**config.mk**
```make
export PLATFORM = asap7
export DESIGN_NAME = divide_sequencer_32
export DESIGN_NICKNAME = d
export VERILOG_FILES = /design/src/rtl/divide_sequencer_32_pkg.sv /design/src/rtl/adder_32.sv /design/src/rtl/divider_32.sv /design/src/rtl/divide_sequencer_32.sv
export SDC_FILE = /design/constraint.sdc
export NUM_CORES = 1
export LEC_CHECK = 0
export CAP_MARGIN = 40
export CORE_ASPECT_RATIO = 1.5
export CORE_UTILIZATION = 25
export CORNER = WC
export DETAILED_ROUTE_END_ITERATION = 10
export DONT_BUFFER_PORTS = 1
export HOLD_SLACK_MARGIN = 3.0
export PLACE_DENSITY_LB_ADDON = 0.15
export REMOVE_ABC_BUFFERS = 1
export SKIP_CTS_REPAIR_TIMING = 1
export SLEW_MARGIN = 10
export SYNTH_ARGS = -nofsm -noshare
export SYNTH_HDL_FRONTEND = slang
export SYNTH_SLANG_ARGS = --single-unit
```
**constraint.sdc**
```tcl
# times in ps, capacitances in fF
create_clock -name clk -period 1104 [get_ports clk]
set_clock_uncertainty 10 [all_clocks]
set_input_delay 55.2 -clock clk [delete_from_list [all_inputs] [get_ports clk]]
set_output_delay 55.2 -clock clk [all_outputs]
set_load 10 [all_outputs]
```
**src/rtl/divide_sequencer_32_pkg.sv**
```systemverilog
// Shared constants for the 32-bit signed divide sequencer: state encodings,
// datapath width and the iteration counter geometry.
package divide_sequencer_32_pkg;

  localparam int DW    = 32;
  localparam int ITERS = 32;
  localparam int CNT_W = 5;

  localparam logic [CNT_W-1:0] LAST_CNT = CNT_W'(ITERS - 1);

  typedef enum logic [2:0] {
    ST_IDLE = 3'd0,
    ST_LOAD = 3'd1,
    ST_RUN  = 3'd2,
    ST_FIX  = 3'd3,
    ST_DONE = 3'd4
  } state_e;

endpackage

```
**src/rtl/adder_32.sv**
```systemverilog
// Plain 32-bit adder with carry-in; callers derive any carry-out they need
// from the sum and operand MSBs.
module adder_32 (
  input  logic [31:0] a,
  input  logic [31:0] b,
  input  logic        cin,
  output logic [31:0] sum
);

  assign sum = a + b + {31'd0, cin};

endmodule

```
**src/rtl/divider_32.sv**
```systemverilog
// Restoring signed divider: magnitudes are divided one bit per enabled edge,
// quotient sign is applied combinationally from the operand inputs.
module divider_32 (
  input  logic        clk,
  input  logic        reset,
  input  logic        en,
  input  logic [31:0] dividend,
  input  logic [31:0] divisor,
  output logic [31:0] quotient,
  output logic [31:0] remainder
);

  logic [31:0] a_mag, b_mag, quo, shifted, diff, b_inv;
  logic [30:0] rem;
  logic        c31, no_borrow;

  assign a_mag = dividend[31] ? (~dividend + 32'd1) : dividend;
  assign b_mag = divisor[31]  ? (~divisor  + 32'd1) : divisor;
  assign b_inv = ~b_mag;

  // rem stays below |divisor| <= 2^31, so 31 bits hold it and the shift fits 32
  assign shifted = {rem, quo[31]};

  adder_32 u_sub (
    .a   (shifted),
    .b   (b_inv),
    .cin (1'b1),
    .sum (diff)
  );

  // carry out of the MSB: set when shifted >= |divisor|
  assign c31       = diff[31] ^ shifted[31] ^ b_inv[31];
  assign no_borrow = (shifted[31] & b_inv[31]) | ((shifted[31] ^ b_inv[31]) & c31);

  always_ff @(posedge clk) begin
    if (reset) begin
      rem <= '0;
      quo <= a_mag;
    end else if (en) begin
      rem <= no_borrow ? diff[30:0] : shifted[30:0];
      quo <= {quo[30:0], no_borrow};
    end
  end

  assign quotient  = (dividend[31] ^ divisor[31]) ? (~quo + 32'd1) : quo;
  assign remainder = {1'b0, rem};

endmodule

```
**src/rtl/divide_sequencer_32.sv**
```systemverilog
// Sequencer around divider_32: accepts an operation, runs 32 iterations,
// fixes the remainder sign and presents results with a done pulse.
module divide_sequencer_32
  import divide_sequencer_32_pkg::*;
(
  input  logic          clk,
  input  logic          in_reset,
  input  logic          in_start,
  input  logic          in_abort,
  input  logic [DW-1:0] in_dividend,
  input  logic [DW-1:0] in_divisor,
  output logic          out_busy,
  output logic          out_done,
  output logic          out_div_zero,
  output logic [DW-1:0] out_lo,
  output logic [DW-1:0] out_hi
);

  state_e           state, next_state;
  logic [CNT_W-1:0] cnt;
  logic [DW-1:0]    op_a, op_b, div_q, rem_mag, rem_neg;
  logic             load, accept, zero_div;

  assign load     = (state == ST_LOAD);
  assign accept   = (state == ST_IDLE) && in_start;
  assign zero_div = (in_divisor == '0);

  divider_32 u_div (
    .clk       (clk),
    .reset     (load),
    .en        (state == ST_RUN),
    .dividend  (op_a),
    .divisor   (op_b),
    .quotient  (div_q),
    .remainder (rem_mag)
  );

  adder_32 u_neg (
    .a   (~rem_mag),
    .b   ('0),
    .cin (1'b1),
    .sum (rem_neg)
  );

  always_comb begin
    next_state = state;
    unique case (state)
      ST_IDLE: if (in_start) next_state = zero_div ? ST_DONE : ST_LOAD;
      ST_LOAD: next_state = in_abort ? ST_IDLE : ST_RUN;
      ST_RUN: begin
        if (in_abort)              next_state = ST_IDLE;
        else if (cnt == LAST_CNT)  next_state = ST_FIX;
      end
      ST_FIX:  next_state = in_abort ? ST_IDLE : ST_DONE;
      ST_DONE: next_state = ST_IDLE;
      default: next_state = ST_IDLE;
    endcase
  end

  always_ff @(posedge clk or posedge in_reset) begin
    if (in_reset) begin
      state <= ST_IDLE;
      cnt   <= '0;
      op_a  <= '0;
      op_b  <= '0;
    end else begin
      state <= next_state;
      if (load)                cnt <= '0;
      else if (state == ST_RUN) cnt <= cnt + 1'b1;
      // operands stay put until the next accept: the quotient sign reads them live
      if (accept) begin
        op_a <= in_dividend;
        op_b <= in_divisor;
      end
    end
  end

  always_ff @(posedge clk or posedge in_reset) begin
    if (in_reset) begin
      out_lo       <= '0;
      out_hi       <= '0;
      out_div_zero <= 1'b0;
      out_done     <= 1'b0;
    end else begin
      out_done <= (state == ST_DONE);
      if (accept && zero_div) begin
        out_lo       <= '1;
        out_hi       <= in_dividend;
        out_div_zero <= 1'b1;
      end else if (accept) begin
        out_div_zero <= 1'b0;
      end else if (state == ST_FIX && !in_abort) begin
        out_lo <= div_q;
        out_hi <= op_a[DW-1] ? rem_neg : rem_mag;
      end
    end
  end

  assign out_busy = (state != ST_IDLE);

endmodule

```
==> results.sh, run 1 <==
export IMPL_status="finished, final reports clean"
export IMPL_port_buffers=0
export IMPL_internal_power_w=0.000591
export IMPL_synth_top_cells_by_area="DFFASRHQNx1 22%, XNOR2x2 8.4%, DFFHQNx1 7.9%"
export IMPL_max_freq_mhz=1010
export IMPL_die_width_um=26.9
export IMPL_io_pins=135
export IMPL_report_final_setup_viol=0
export IMPL_ys_flop_type="DFFASRHQNx1"
export IMPL_critPathCaptureType="flip-flop"
export IMPL_crit_fanout=40
export IMPL_yosys_warnings=1
export IMPL_tritoncts="done"
export IMPL_dieArea_um2=1060
export IMPL_crit_family="simple AND/OR/NAND/NOR gates"
export IMPL_fin_nets=2112
export IMPL_crit_path_start_kind="flip-flop"
export IMPL_grt_total_usage_pct=6.86
export IMPL_hold_class="in -> reg"
export IMPL_syn_area_per_cell_um2=0.131
export IMPL_grt_overflow=0
export IMPL_synth_fa_ha_area_share_pct=0.818
export IMPL_synthSimpleGateAreaFrac_pct=24.3
export IMPL_clkTransAtPathRegs_ps=25
export IMPL_fillers=4351
export IMPL_finalCritPeriodShare_pct=89.5
export IMPL_p_leak_nw=2800
export IMPL_final_seq_area_um2=70.7
export IMPL_numCtsBuffers=14
export IMPL_ant_nets=0
export IMPL_rsz0062_at_grt="false"
export IMPL_clockBufferDepth=3
export IMPL_clockPowerShare_pct=13.9
export IMPL_synth_compound_area_share_pct=26.8
export IMPL_synth_cells=1777
export IMPL_pwr_share_seq_pct=30.3
export IMPL_crit_type="reg -> reg"
export IMPL_cts_root_buf="BUFx8"
export IMPL_cts_sinks=201
export IMPL_path_buf_inv=1
export IMPL_die_y_um=39.4
export IMPL_power_w=0.00103
export IMPL_sw_frac_of_total_pct=42.5
export IMPL_syn_area_um2=233
export IMPL_layout_min_cycle_time_ps=988
export IMPL_vias=17000
export IMPL_power_density_nw_per_um2=3950
export IMPL_holdWs_ps=10.3
export IMPL_worst_slew_pin_slew_ps=244
export IMPL_crit_path_cell_trace="AND4x1, AND5x2, NOR2x1, XOR2x2, AND5x1, OA211x2, OR3x1, AO221x1, OAI21x1, BUFx3, AO31x2, AO32x1"
export IMPL_irDropWorstVdd_uv=1140
export IMPL_cpPeakStageDelay_ps=148
export IMPL_final_hold_violation_count=0
export IMPL_gp_congestion=0.599
export IMPL_switchingPower_w=0.000439
export IMPL_ys_ff_latch=201
export IMPL_post_route_drc_count=0
export IMPL_wl_per_cell_um=2.77
export IMPL_synth_comb_area_leader="compound AO/OA/AOI/OAI gates"
export IMPL_comb_power_share_pct=55.8
export IMPL_grt_pass1_vias=14600
export IMPL_grt_start_max_net_pins=82
export IMPL_cap_viol_max_count=0
export IMPL_h_tree_depth=1
export IMPL_yosysTopAreaCellShare_pct=22.4
export IMPL_placementRows=138
export IMPL_syn_to_final_growth_pct=12.0
export IMPL_via_per_inst=7.31
export IMPL_synth_xor_area_share_pct=10.7
export IMPL_reg2reg_depth=12
export IMPL_relSlewSlack_pct=23.7
export IMPL_initial_utilization_pct=25.2
export IMPL_wl_um=6450
export IMPL_synth_largest_area_cell="DFFASRHQNx1"
export IMPL_drt_pass1_iterations=4
export IMPL_clk_latency_ps=122
export IMPL_drtIter0Drc=250
export IMPL_final_layout_size_suffix_gt1_share_pct=38.5
export IMPL_whs_path_depth=5
export IMPL_slew_violations=0
export IMPL_path_depth=12
export IMPL_cp_slowest_cell="DFFASRHQNx1"
export IMPL_grt_pass1_wl_um=9070
export IMPL_yosysSeqAreaShare_pct=30.3
export IMPL_arrival_ps=1071
export IMPL_place_hpwl_um=5000
export IMPL_multiInputGateArea_um2=146
export IMPL_antenna_cells=0
export IMPL_required_ps=1187
export IMPL_async_flop_share_pct=68.7
export IMPL_synth_distinct_cells=44
export IMPL_coreArea_um2=928
placed cells by master, fill, tap and decap left out, drive strengths merged, types with 3 or more instances in the layout:
master	Yosys	layout
AOI21	34	34
AO211	7	7
OAI22	5	5
AND5	26	26
BUF	133	266
NOR2	52	52
OA21	111	111
AO21	139	139
DFFHQN	63	63
AND2	97	97
OR3	74	74
OA31	6	6
DFFASRHQN	138	138
XOR2	34	34
NOR3	8	8
OR5	8	8
OA22	6	6
AND4	57	57
OR4	21	21
AO22	3	3
OAI21	48	48
NAND2	105	105
OA211	32	32
OR2	64	64
AO31	21	21
AOI22	17	17
NAND3	4	4
TIEHI	1	138
AND3	93	93
AO32	30	30
XNOR2	122	122
INV	145	148
MAJ	13	13
AOI211	41	41
AO221	15	15
synth_stat cells, types with 9 or more instances:
library cell  number
AND2x2            97
AND3x1            93
AND4x1            57
AND5x1            24
AO21x1           138
AO221x1           15
AO31x2            21
AO32x1            30
AOI211x1          41
AOI21x1           34
AOI22x1           17
BUFx2            118
BUFx3              9
DFFASRHQNx1      138
DFFHQNx1          63
INVx1            145
MAJx2             13
NAND2x1          105
NOR2x1            52
OA211x2           32
OA21x2           111
OAI21x1           48
OR2x2             64
OR3x1             74
OR4x1             21
XNOR2x2          122
XOR2x2            34
per-stage QoR:
stage               TNS [ps]  cells  setup slack (ps)  utilization, %  area [um2]
finish                     0   2327               116            28.2         261
global route               0   2327              91.7            28.2         261
CTS                        0   2109               119            26.5         246
detailed placement         0   2085               127            25.8         240
global placement           0   2085               134            25.8         240
floorplan             -15114   1781              -352               -         229
registers in the layout (all words and copies together) (netlist names):
| signal | count |
|---|---|
| out_lo | 32 |
| u_div.quo | 32 |
| u_div.rem | 31 |
| state | 3 |
| op_b | 32 |
| cnt | 5 |
| out_done | 1 |
| out_div_zero | 1 |
| out_hi | 32 |
| op_a | 32 |
power by group through the flow:
stage               clock network [W]  logic (W)  registers [W]
floorplan                           0   0.000506       0.000317
global placement                    0   0.000555       0.000318
detailed placement                  0   0.000556       0.000318
CTS                          0.000148   0.000557       0.000314
global route                 0.000153   0.000604       0.000319
finish                       0.000144   0.000577       0.000313
per-layer routing:
layer	up-vias	GRT usage [%]	wire length, um
M7	-	0	0
M6	0	0	0
M5	0	1.99	166
M4	108	1.33	230
M3	505	16.2	3670
M2	9737	13.4	2380
M1	6654	-	-
cells by family after synthesis:
kind of cell,after synthesis
and+or+nand+nor,609
AOI/OAI and AO/OA,518
buffers and inverters,278
DFF,201
xor gates and xnor gates,156
adders and majority gates,14
other,1
worst reg2reg max path, stage by stage, from the launching register on:
cell	delay (ps)
DFFASRHQNx1	148
AND4x1	117
AND5x2	100
NOR2x1	47
XOR2x2	69
AND5x1	55
OA211x2	64
OR3x1	46
AO221x1	63
OAI21x1	26
BUFx3	93
AO31x2	83
AO32x1	36
cell type report:
cell class	count	area share [%]
timing repair buffer	246	7.03
clock inverter	4	0.245
tap	276	3.08
inverter	145	2.44
sequential	201	27.0
clock buffer	20	1.97
multi-input combinational	1297	55.9
tie	138	2.31
final timing paths:
path / startpoint / end / slack, ps
max: op_b[8] / u_div.rem[28] / 116
min: in_dividend[28] / out_hi[28] / 10
max reg2reg: op_b[8] / u_div.rem[28] / 116
min reg2reg: out_lo[29] / out_lo[29] / 73
max in group asynchronous: in_reset / out_hi[28] / 988
min in group asynchronous: in_reset / out_hi[6] / 14
No activity file was read; power rests on OpenSTA's default activity.
==> inputs of run 2 (changes only) <==
- CTS_BUF_LIST: unset -> BUFx16f_ASAP7_75t_R
- SKIP_CTS_REPAIR_TIMING: 1 -> unset
==> results.sh, run 2 (synthesis results as in run 1) <==
export IMPL_max_freq_mhz=1010
export IMPL_p_leak_nw=2750
export IMPL_reg2reg_depth=12
export IMPL_holdWs_ps=11.2
export IMPL_port_buffers=0
export IMPL_numCtsBuffers=14
export IMPL_io_pins=135
export IMPL_fin_nets=2066
export IMPL_gp_congestion=0.599
export IMPL_comb_power_share_pct=55.7
export IMPL_dp_cells=2085
export IMPL_crit_path_start_kind="flip-flop"
export IMPL_h_tree_depth=1
export IMPL_final_layout_size_suffix_gt1_share_pct=37.0
export IMPL_required_ps=1165
export IMPL_clkTransAtPathRegs_ps=25
export IMPL_syn_to_final_growth_pct=10.6
export IMPL_whs_path_depth=3
export IMPL_placementRows=138
export IMPL_gr_usage_m3_pct=17.0
export IMPL_antenna_cells=0
export IMPL_place_hpwl_um=5000
export IMPL_power_w=0.00103
export IMPL_final_seq_area_um2=70.7
export IMPL_dieArea_um2=1060
export IMPL_layout_common_cells="189 x BUFx2, 146 x INVx1, 138 x AO21x1, 138 x DFFASRHQNx1, 138 x TIEHIx1"
export IMPL_via_per_inst=7.40
export IMPL_relSlewSlack_pct=20.3
export IMPL_fillers=4339
export IMPL_initial_utilization_pct=25.2
export IMPL_grt_pass1_vias=15500
export IMPL_die_width_um=26.9
export IMPL_clockPowerShare_pct=13.9
export IMPL_cap_viol_max_count=0
export IMPL_groute_layer_m4_usage_pct=0.838
export IMPL_critPathCaptureType="flip-flop"
export IMPL_stdcell_count=2281
export IMPL_grt_busiest_layer="M3"
export IMPL_hold_class="in -> reg"
export IMPL_final_common_cell="BUFx2"
export IMPL_grt_pass1_wl_um=9390
export IMPL_slew_violations=0
export IMPL_power_density_nw_per_um2=3980
export IMPL_internal_power_w=0.000587
export IMPL_grt_total_usage_pct=7.07
export IMPL_ant_nets=0
export IMPL_grt_overflow=0
export IMPL_multiInputGateArea_um2=146
export IMPL_cts_setup_buffers=0
export IMPL_final_util_pct=27.8
export IMPL_coreArea_um2=928
export IMPL_irDropWorstVdd_uv=1250
export IMPL_clk_latency_ps=98
export IMPL_sw_frac_of_total_pct=42.6
export IMPL_placed_area_um2=240
export IMPL_tritoncts="done"
export IMPL_final_hold_violation_count=0
export IMPL_cts_root_buf="BUFx16f"
export IMPL_layout_min_cycle_time_ps=987
export IMPL_status="finished, final reports clean"
export IMPL_worst_slew_pin_slew_ps=255
export IMPL_wl_um=6420
export IMPL_crit_fanout=40
export IMPL_vias=16900
export IMPL_pwr_share_seq_pct=30.4
export IMPL_grt_start_max_net_pins=82
export IMPL_switchingPower_w=0.000438
export IMPL_arrival_ps=1048
export IMPL_cts_sinks=201
export IMPL_drt_pass1_iterations=4
export IMPL_crit_type="reg -> reg"
export IMPL_clockBufferDepth=3
export IMPL_final_area_um2=258
export IMPL_cts_resized=0
export IMPL_report_final_setup_viol=0
export IMPL_use_m2_pct=14.3
export IMPL_rsz0062_at_grt="false"
export IMPL_post_route_drc_count=0
export IMPL_die_y_um=39.4
export IMPL_finalCritPeriodShare_pct=89.4
export IMPL_drtIter0Drc=236
export IMPL_wl_per_cell_um=2.82
==> run 2: worst max-delay path, stage by stage, from the launching register on <==
cell	delay, ps
DFFASRHQNx1	148
AND4x1	118
AND5x2	98
NOR2x1	46
XOR2x2	69
AND5x1	54
OA211x2	63
OR3x1	46
AO221x1	63
OAI21x1	26
BUFx3	96
AO31x2	74
AO32x1	36
==> run 2: cell type report <==
type	instances	share of cell area, %
multi-input combinational	1297	56.6
sequential	201	27.4
timing repair buffer	200	5.83
tap	276	3.12
inverter	145	2.48
tie	138	2.34
clock buffer	15	1.86
clock inverter	9	0.350
==> run 2: metal layers <==
layer / routed length, um / up-vias
M5: 185 / 0
M4: 226 / 115
M6: 0 / 0
M2: 2370 / 9689
M3: 3640 / 512
M7: 0 / -
M1: - / 6562
==> run 2: power by group through the flow <==
stage / Clock, W / Sequential, W / Combinational [W]
2_1_floorplan: 0 / 0.000317 / 0.000506
3_3_place_gp: 0 / 0.000318 / 0.000555
3_5_place_dp: 0 / 0.000318 / 0.000556
4_1_cts: 0.000147 / 0.000314 / 0.000577
5_1_grt: 0.000152 / 0.000319 / 0.000600
6_report: 0.000143 / 0.000313 / 0.000572
==> run 2: repair_timing <==
| item | CTS | global route |
|---|---|---|
| endpoints found under the setup margin | 0 | 0 |
| hold buffers | 172 | 0 |
| endpoints found under the hold margin | 124 | 0 |
==> run 2: stage by stage <==
step / worst slack [ps] / setup TNS (ps)
3_5_place_dp: 127 / 0
6_report: 117 / 0
5_1_grt: 94.5 / 0
2_1_floorplan: -352 / -15114
3_3_place_gp: 134 / 0
4_1_cts: 122 / 0
==> run 2: path summary, 6_finish.rpt <==
| path | endpoint | slack [ps] | start |
|---|---|---|---|
| setup / recovery | u_div.rem[28] | 117 | op_b[8] |
| hold / removal | op_a[25] | 11 | in_dividend[25] |
| setup reg to reg | u_div.rem[28] | 117 | op_b[8] |
| hold reg to reg | out_lo[29] | 73 | out_lo[29] |
| max in group asynchronous | out_hi[28] | 992 | in_reset |
| min in group asynchronous | out_hi[6] | 13 | in_reset |
==> inputs of run 3 (changes only) <==
- clock period: 1104 -> 1210 ps (I/O delays scaled with it)
==> results.sh, run 3 (synthesis results as in run 1) <==
export IMPL_grt_overflow=0
export IMPL_dp_cells=2078
export IMPL_vias=16600
export IMPL_slew_violations=0
export IMPL_stdcell_count=2241
export IMPL_drt_pass1_iterations=4
export IMPL_ant_nets=0
export IMPL_coreArea_um2=928
export IMPL_max_freq_mhz=953
export IMPL_m2Wirelength_um=2330
export IMPL_rsz0062_at_grt="false"
export IMPL_fillers=4302
export IMPL_numCtsBuffers=14
export IMPL_final_hold_violation_count=0
export IMPL_place_hpwl_um=4960
export IMPL_power_density_nw_per_um2=3680
export IMPL_clk_latency_ps=99
export IMPL_final_common_cell="BUFx2"
export IMPL_p_leak_nw=2720
export IMPL_cts_sinks=201
export IMPL_cap_viol_max_count=0
export IMPL_io_pins=135
export IMPL_die_width_um=26.9
export IMPL_dpl_worst_slack_ps=170
export IMPL_cp_slowest_cell="AND5x1"
export IMPL_clkTransAtPathRegs_ps=24
export IMPL_tritoncts="done"
export IMPL_grt_pass1_vias=15600
export IMPL_status="finished, final reports clean"
export IMPL_grt_total_usage_pct=7.07
export IMPL_port_buffers=0
export IMPL_grt_pass1_wl_um=9430
export IMPL_wl_m3_um=3540
export IMPL_hold_class="in -> reg"
export IMPL_clockBufferDepth=3
export IMPL_multiInputGateArea_um2=146
export IMPL_irDropWorstVdd_uv=1050
export IMPL_finalCritPeriodShare_pct=86.8
export IMPL_die_y_um=39.4
export IMPL_cts_root_buf="BUFx16f"
export IMPL_antenna_cells=0
export IMPL_report_final_setup_viol=0
export IMPL_via_per_inst=7.41
export IMPL_layout_min_cycle_time_ps=1050
export IMPL_fin_ws_ps=160
export IMPL_crit_type="reg -> reg"
export IMPL_crit_path_cell_trace="AND5x1, AND4x1, AO31x2, XOR2x2, XNOR2x2, OR4x1, OR5x1, OAI21x1, OAI21x1, BUFx3, OR3x1, AO32x1"
export IMPL_drtIter0Drc=330
export IMPL_worst_slew_pin_slew_ps=257
export IMPL_routed_wl_m4_um=244
export IMPL_arrival_ps=1126
export IMPL_relSlewSlack_pct=19.8
export IMPL_required_ps=1286
export IMPL_crit_top_cell="OAI21x1"
export IMPL_dieArea_um2=1060
export IMPL_final_util_pct=27.5
export IMPL_post_route_drc_count=0
export IMPL_fin_nets=2026
export IMPL_gp_congestion=0.593
export IMPL_layout_common_cells="147 x BUFx2, 146 x INVx1, 138 x AO21x1, 138 x DFFASRHQNx1, 138 x TIEHIx1"
export IMPL_h_tree_depth=1
export IMPL_holdWs_ps=12.0
export IMPL_placementRows=138
export IMPL_syn_to_final_growth_pct=9.32
export IMPL_final_seq_area_um2=70.7
export IMPL_initial_utilization_pct=25.2
export IMPL_critPathCaptureType="flip-flop"
export IMPL_wl_per_cell_um=2.84
export IMPL_wl_um=6360
export IMPL_crit_path_start_kind="flip-flop"
export IMPL_cpPeakStageDelay_ps=163
export IMPL_crit_fanout=40
export IMPL_grt_start_max_net_pins=82
export IMPL_final_layout_size_suffix_gt1_share_pct=35.7
==> run 3: cell count changes in the layout (fill, tap and decap cells not counted) <==
cell	before	now
BUFx16f	15	16
BUFx2	189	147
BUFx6f	2	4
CKINVDCx6p67	1	0
INVx3	1	3
INVx5	1	0
INVx6	1	0
==> run 3: stage by stage <==
| stage | setup TNS (ps) | total power (W) | area [um2] |
|---|---|---|---|
| floorplan | -7426 | 0.000751 | 229 |
| global placement | 0 | 0.000796 | 239 |
| detailed placement | 0 | 0.000798 | 239 |
| CTS | 0 | 0.000948 | 255 |
| global route | 0 | 0.000979 | 255 |
| finish | 0 | 0.000939 | 255 |
==> run 3: worst max-delay path: cells and delay by family (launching register included) <==
kind                   cells  cell delay, ps
XOR/XNOR                   2             123
buffers and inverters      1              81
AO/OA/AOI/OAI              4             158
AND/OR/NAND/NOR            5             519
flip-flops                 1             133
==> run 3: path summary, 6_finish.rpt <==
check	start	end	slack (ps)	cells past startpoint
min reg2reg	out_lo[21]	out_lo[21]	73	1
max	op_b[0]	u_div.rem[23]	160	12
max in group asynchronous	in_reset	op_a[23]	965	5
min	in_divisor[7]	op_b[7]	12	3
min in group asynchronous	in_reset	out_div_zero	16	4
max reg2reg	op_b[0]	u_div.rem[23]	160	12
==> run 3: layer usage <==
metal | global-route usage [%] | up-vias | share of wire (%)
M7 | 0 | - | 0
M2 | 14.2 | 9481 | 37
M5 | 1.96 | 2 | 3.9
M3 | 16.7 | 509 | 56
M6 | 0 | 0 | 0
M4 | 0.939 | 125 | 3.8
M1 | - | 6482 | -
==> run 3: final cells by class <==
class / count / share of cell area, %
clock buffers: 16 / 2.01
clock inverters: 8 / 0.189
inverters: 145 / 2.50
multi-input cells: 1297 / 57.3
flip-flops and latches: 201 / 27.7
well taps: 276 / 3.15
tie cells: 138 / 2.37
repair buffers: 160 / 4.81
==> run 3: repair_timing <==
action / CTS / global route
hold buffers: 139 / 0
setup buffers: 0 / 0
hold endpoints to repair: 137 / 0
setup endpoints to repair: 0 / 0
==> run 3: where the power goes <==
group	switching, W	leakage, nW	internal (W)
clock network	0.0000601	119	0.0000727
registers	0.0000582	522	0.000226
logic	0.000280	2080	0.000240
total	0.000399	2720	0.000538
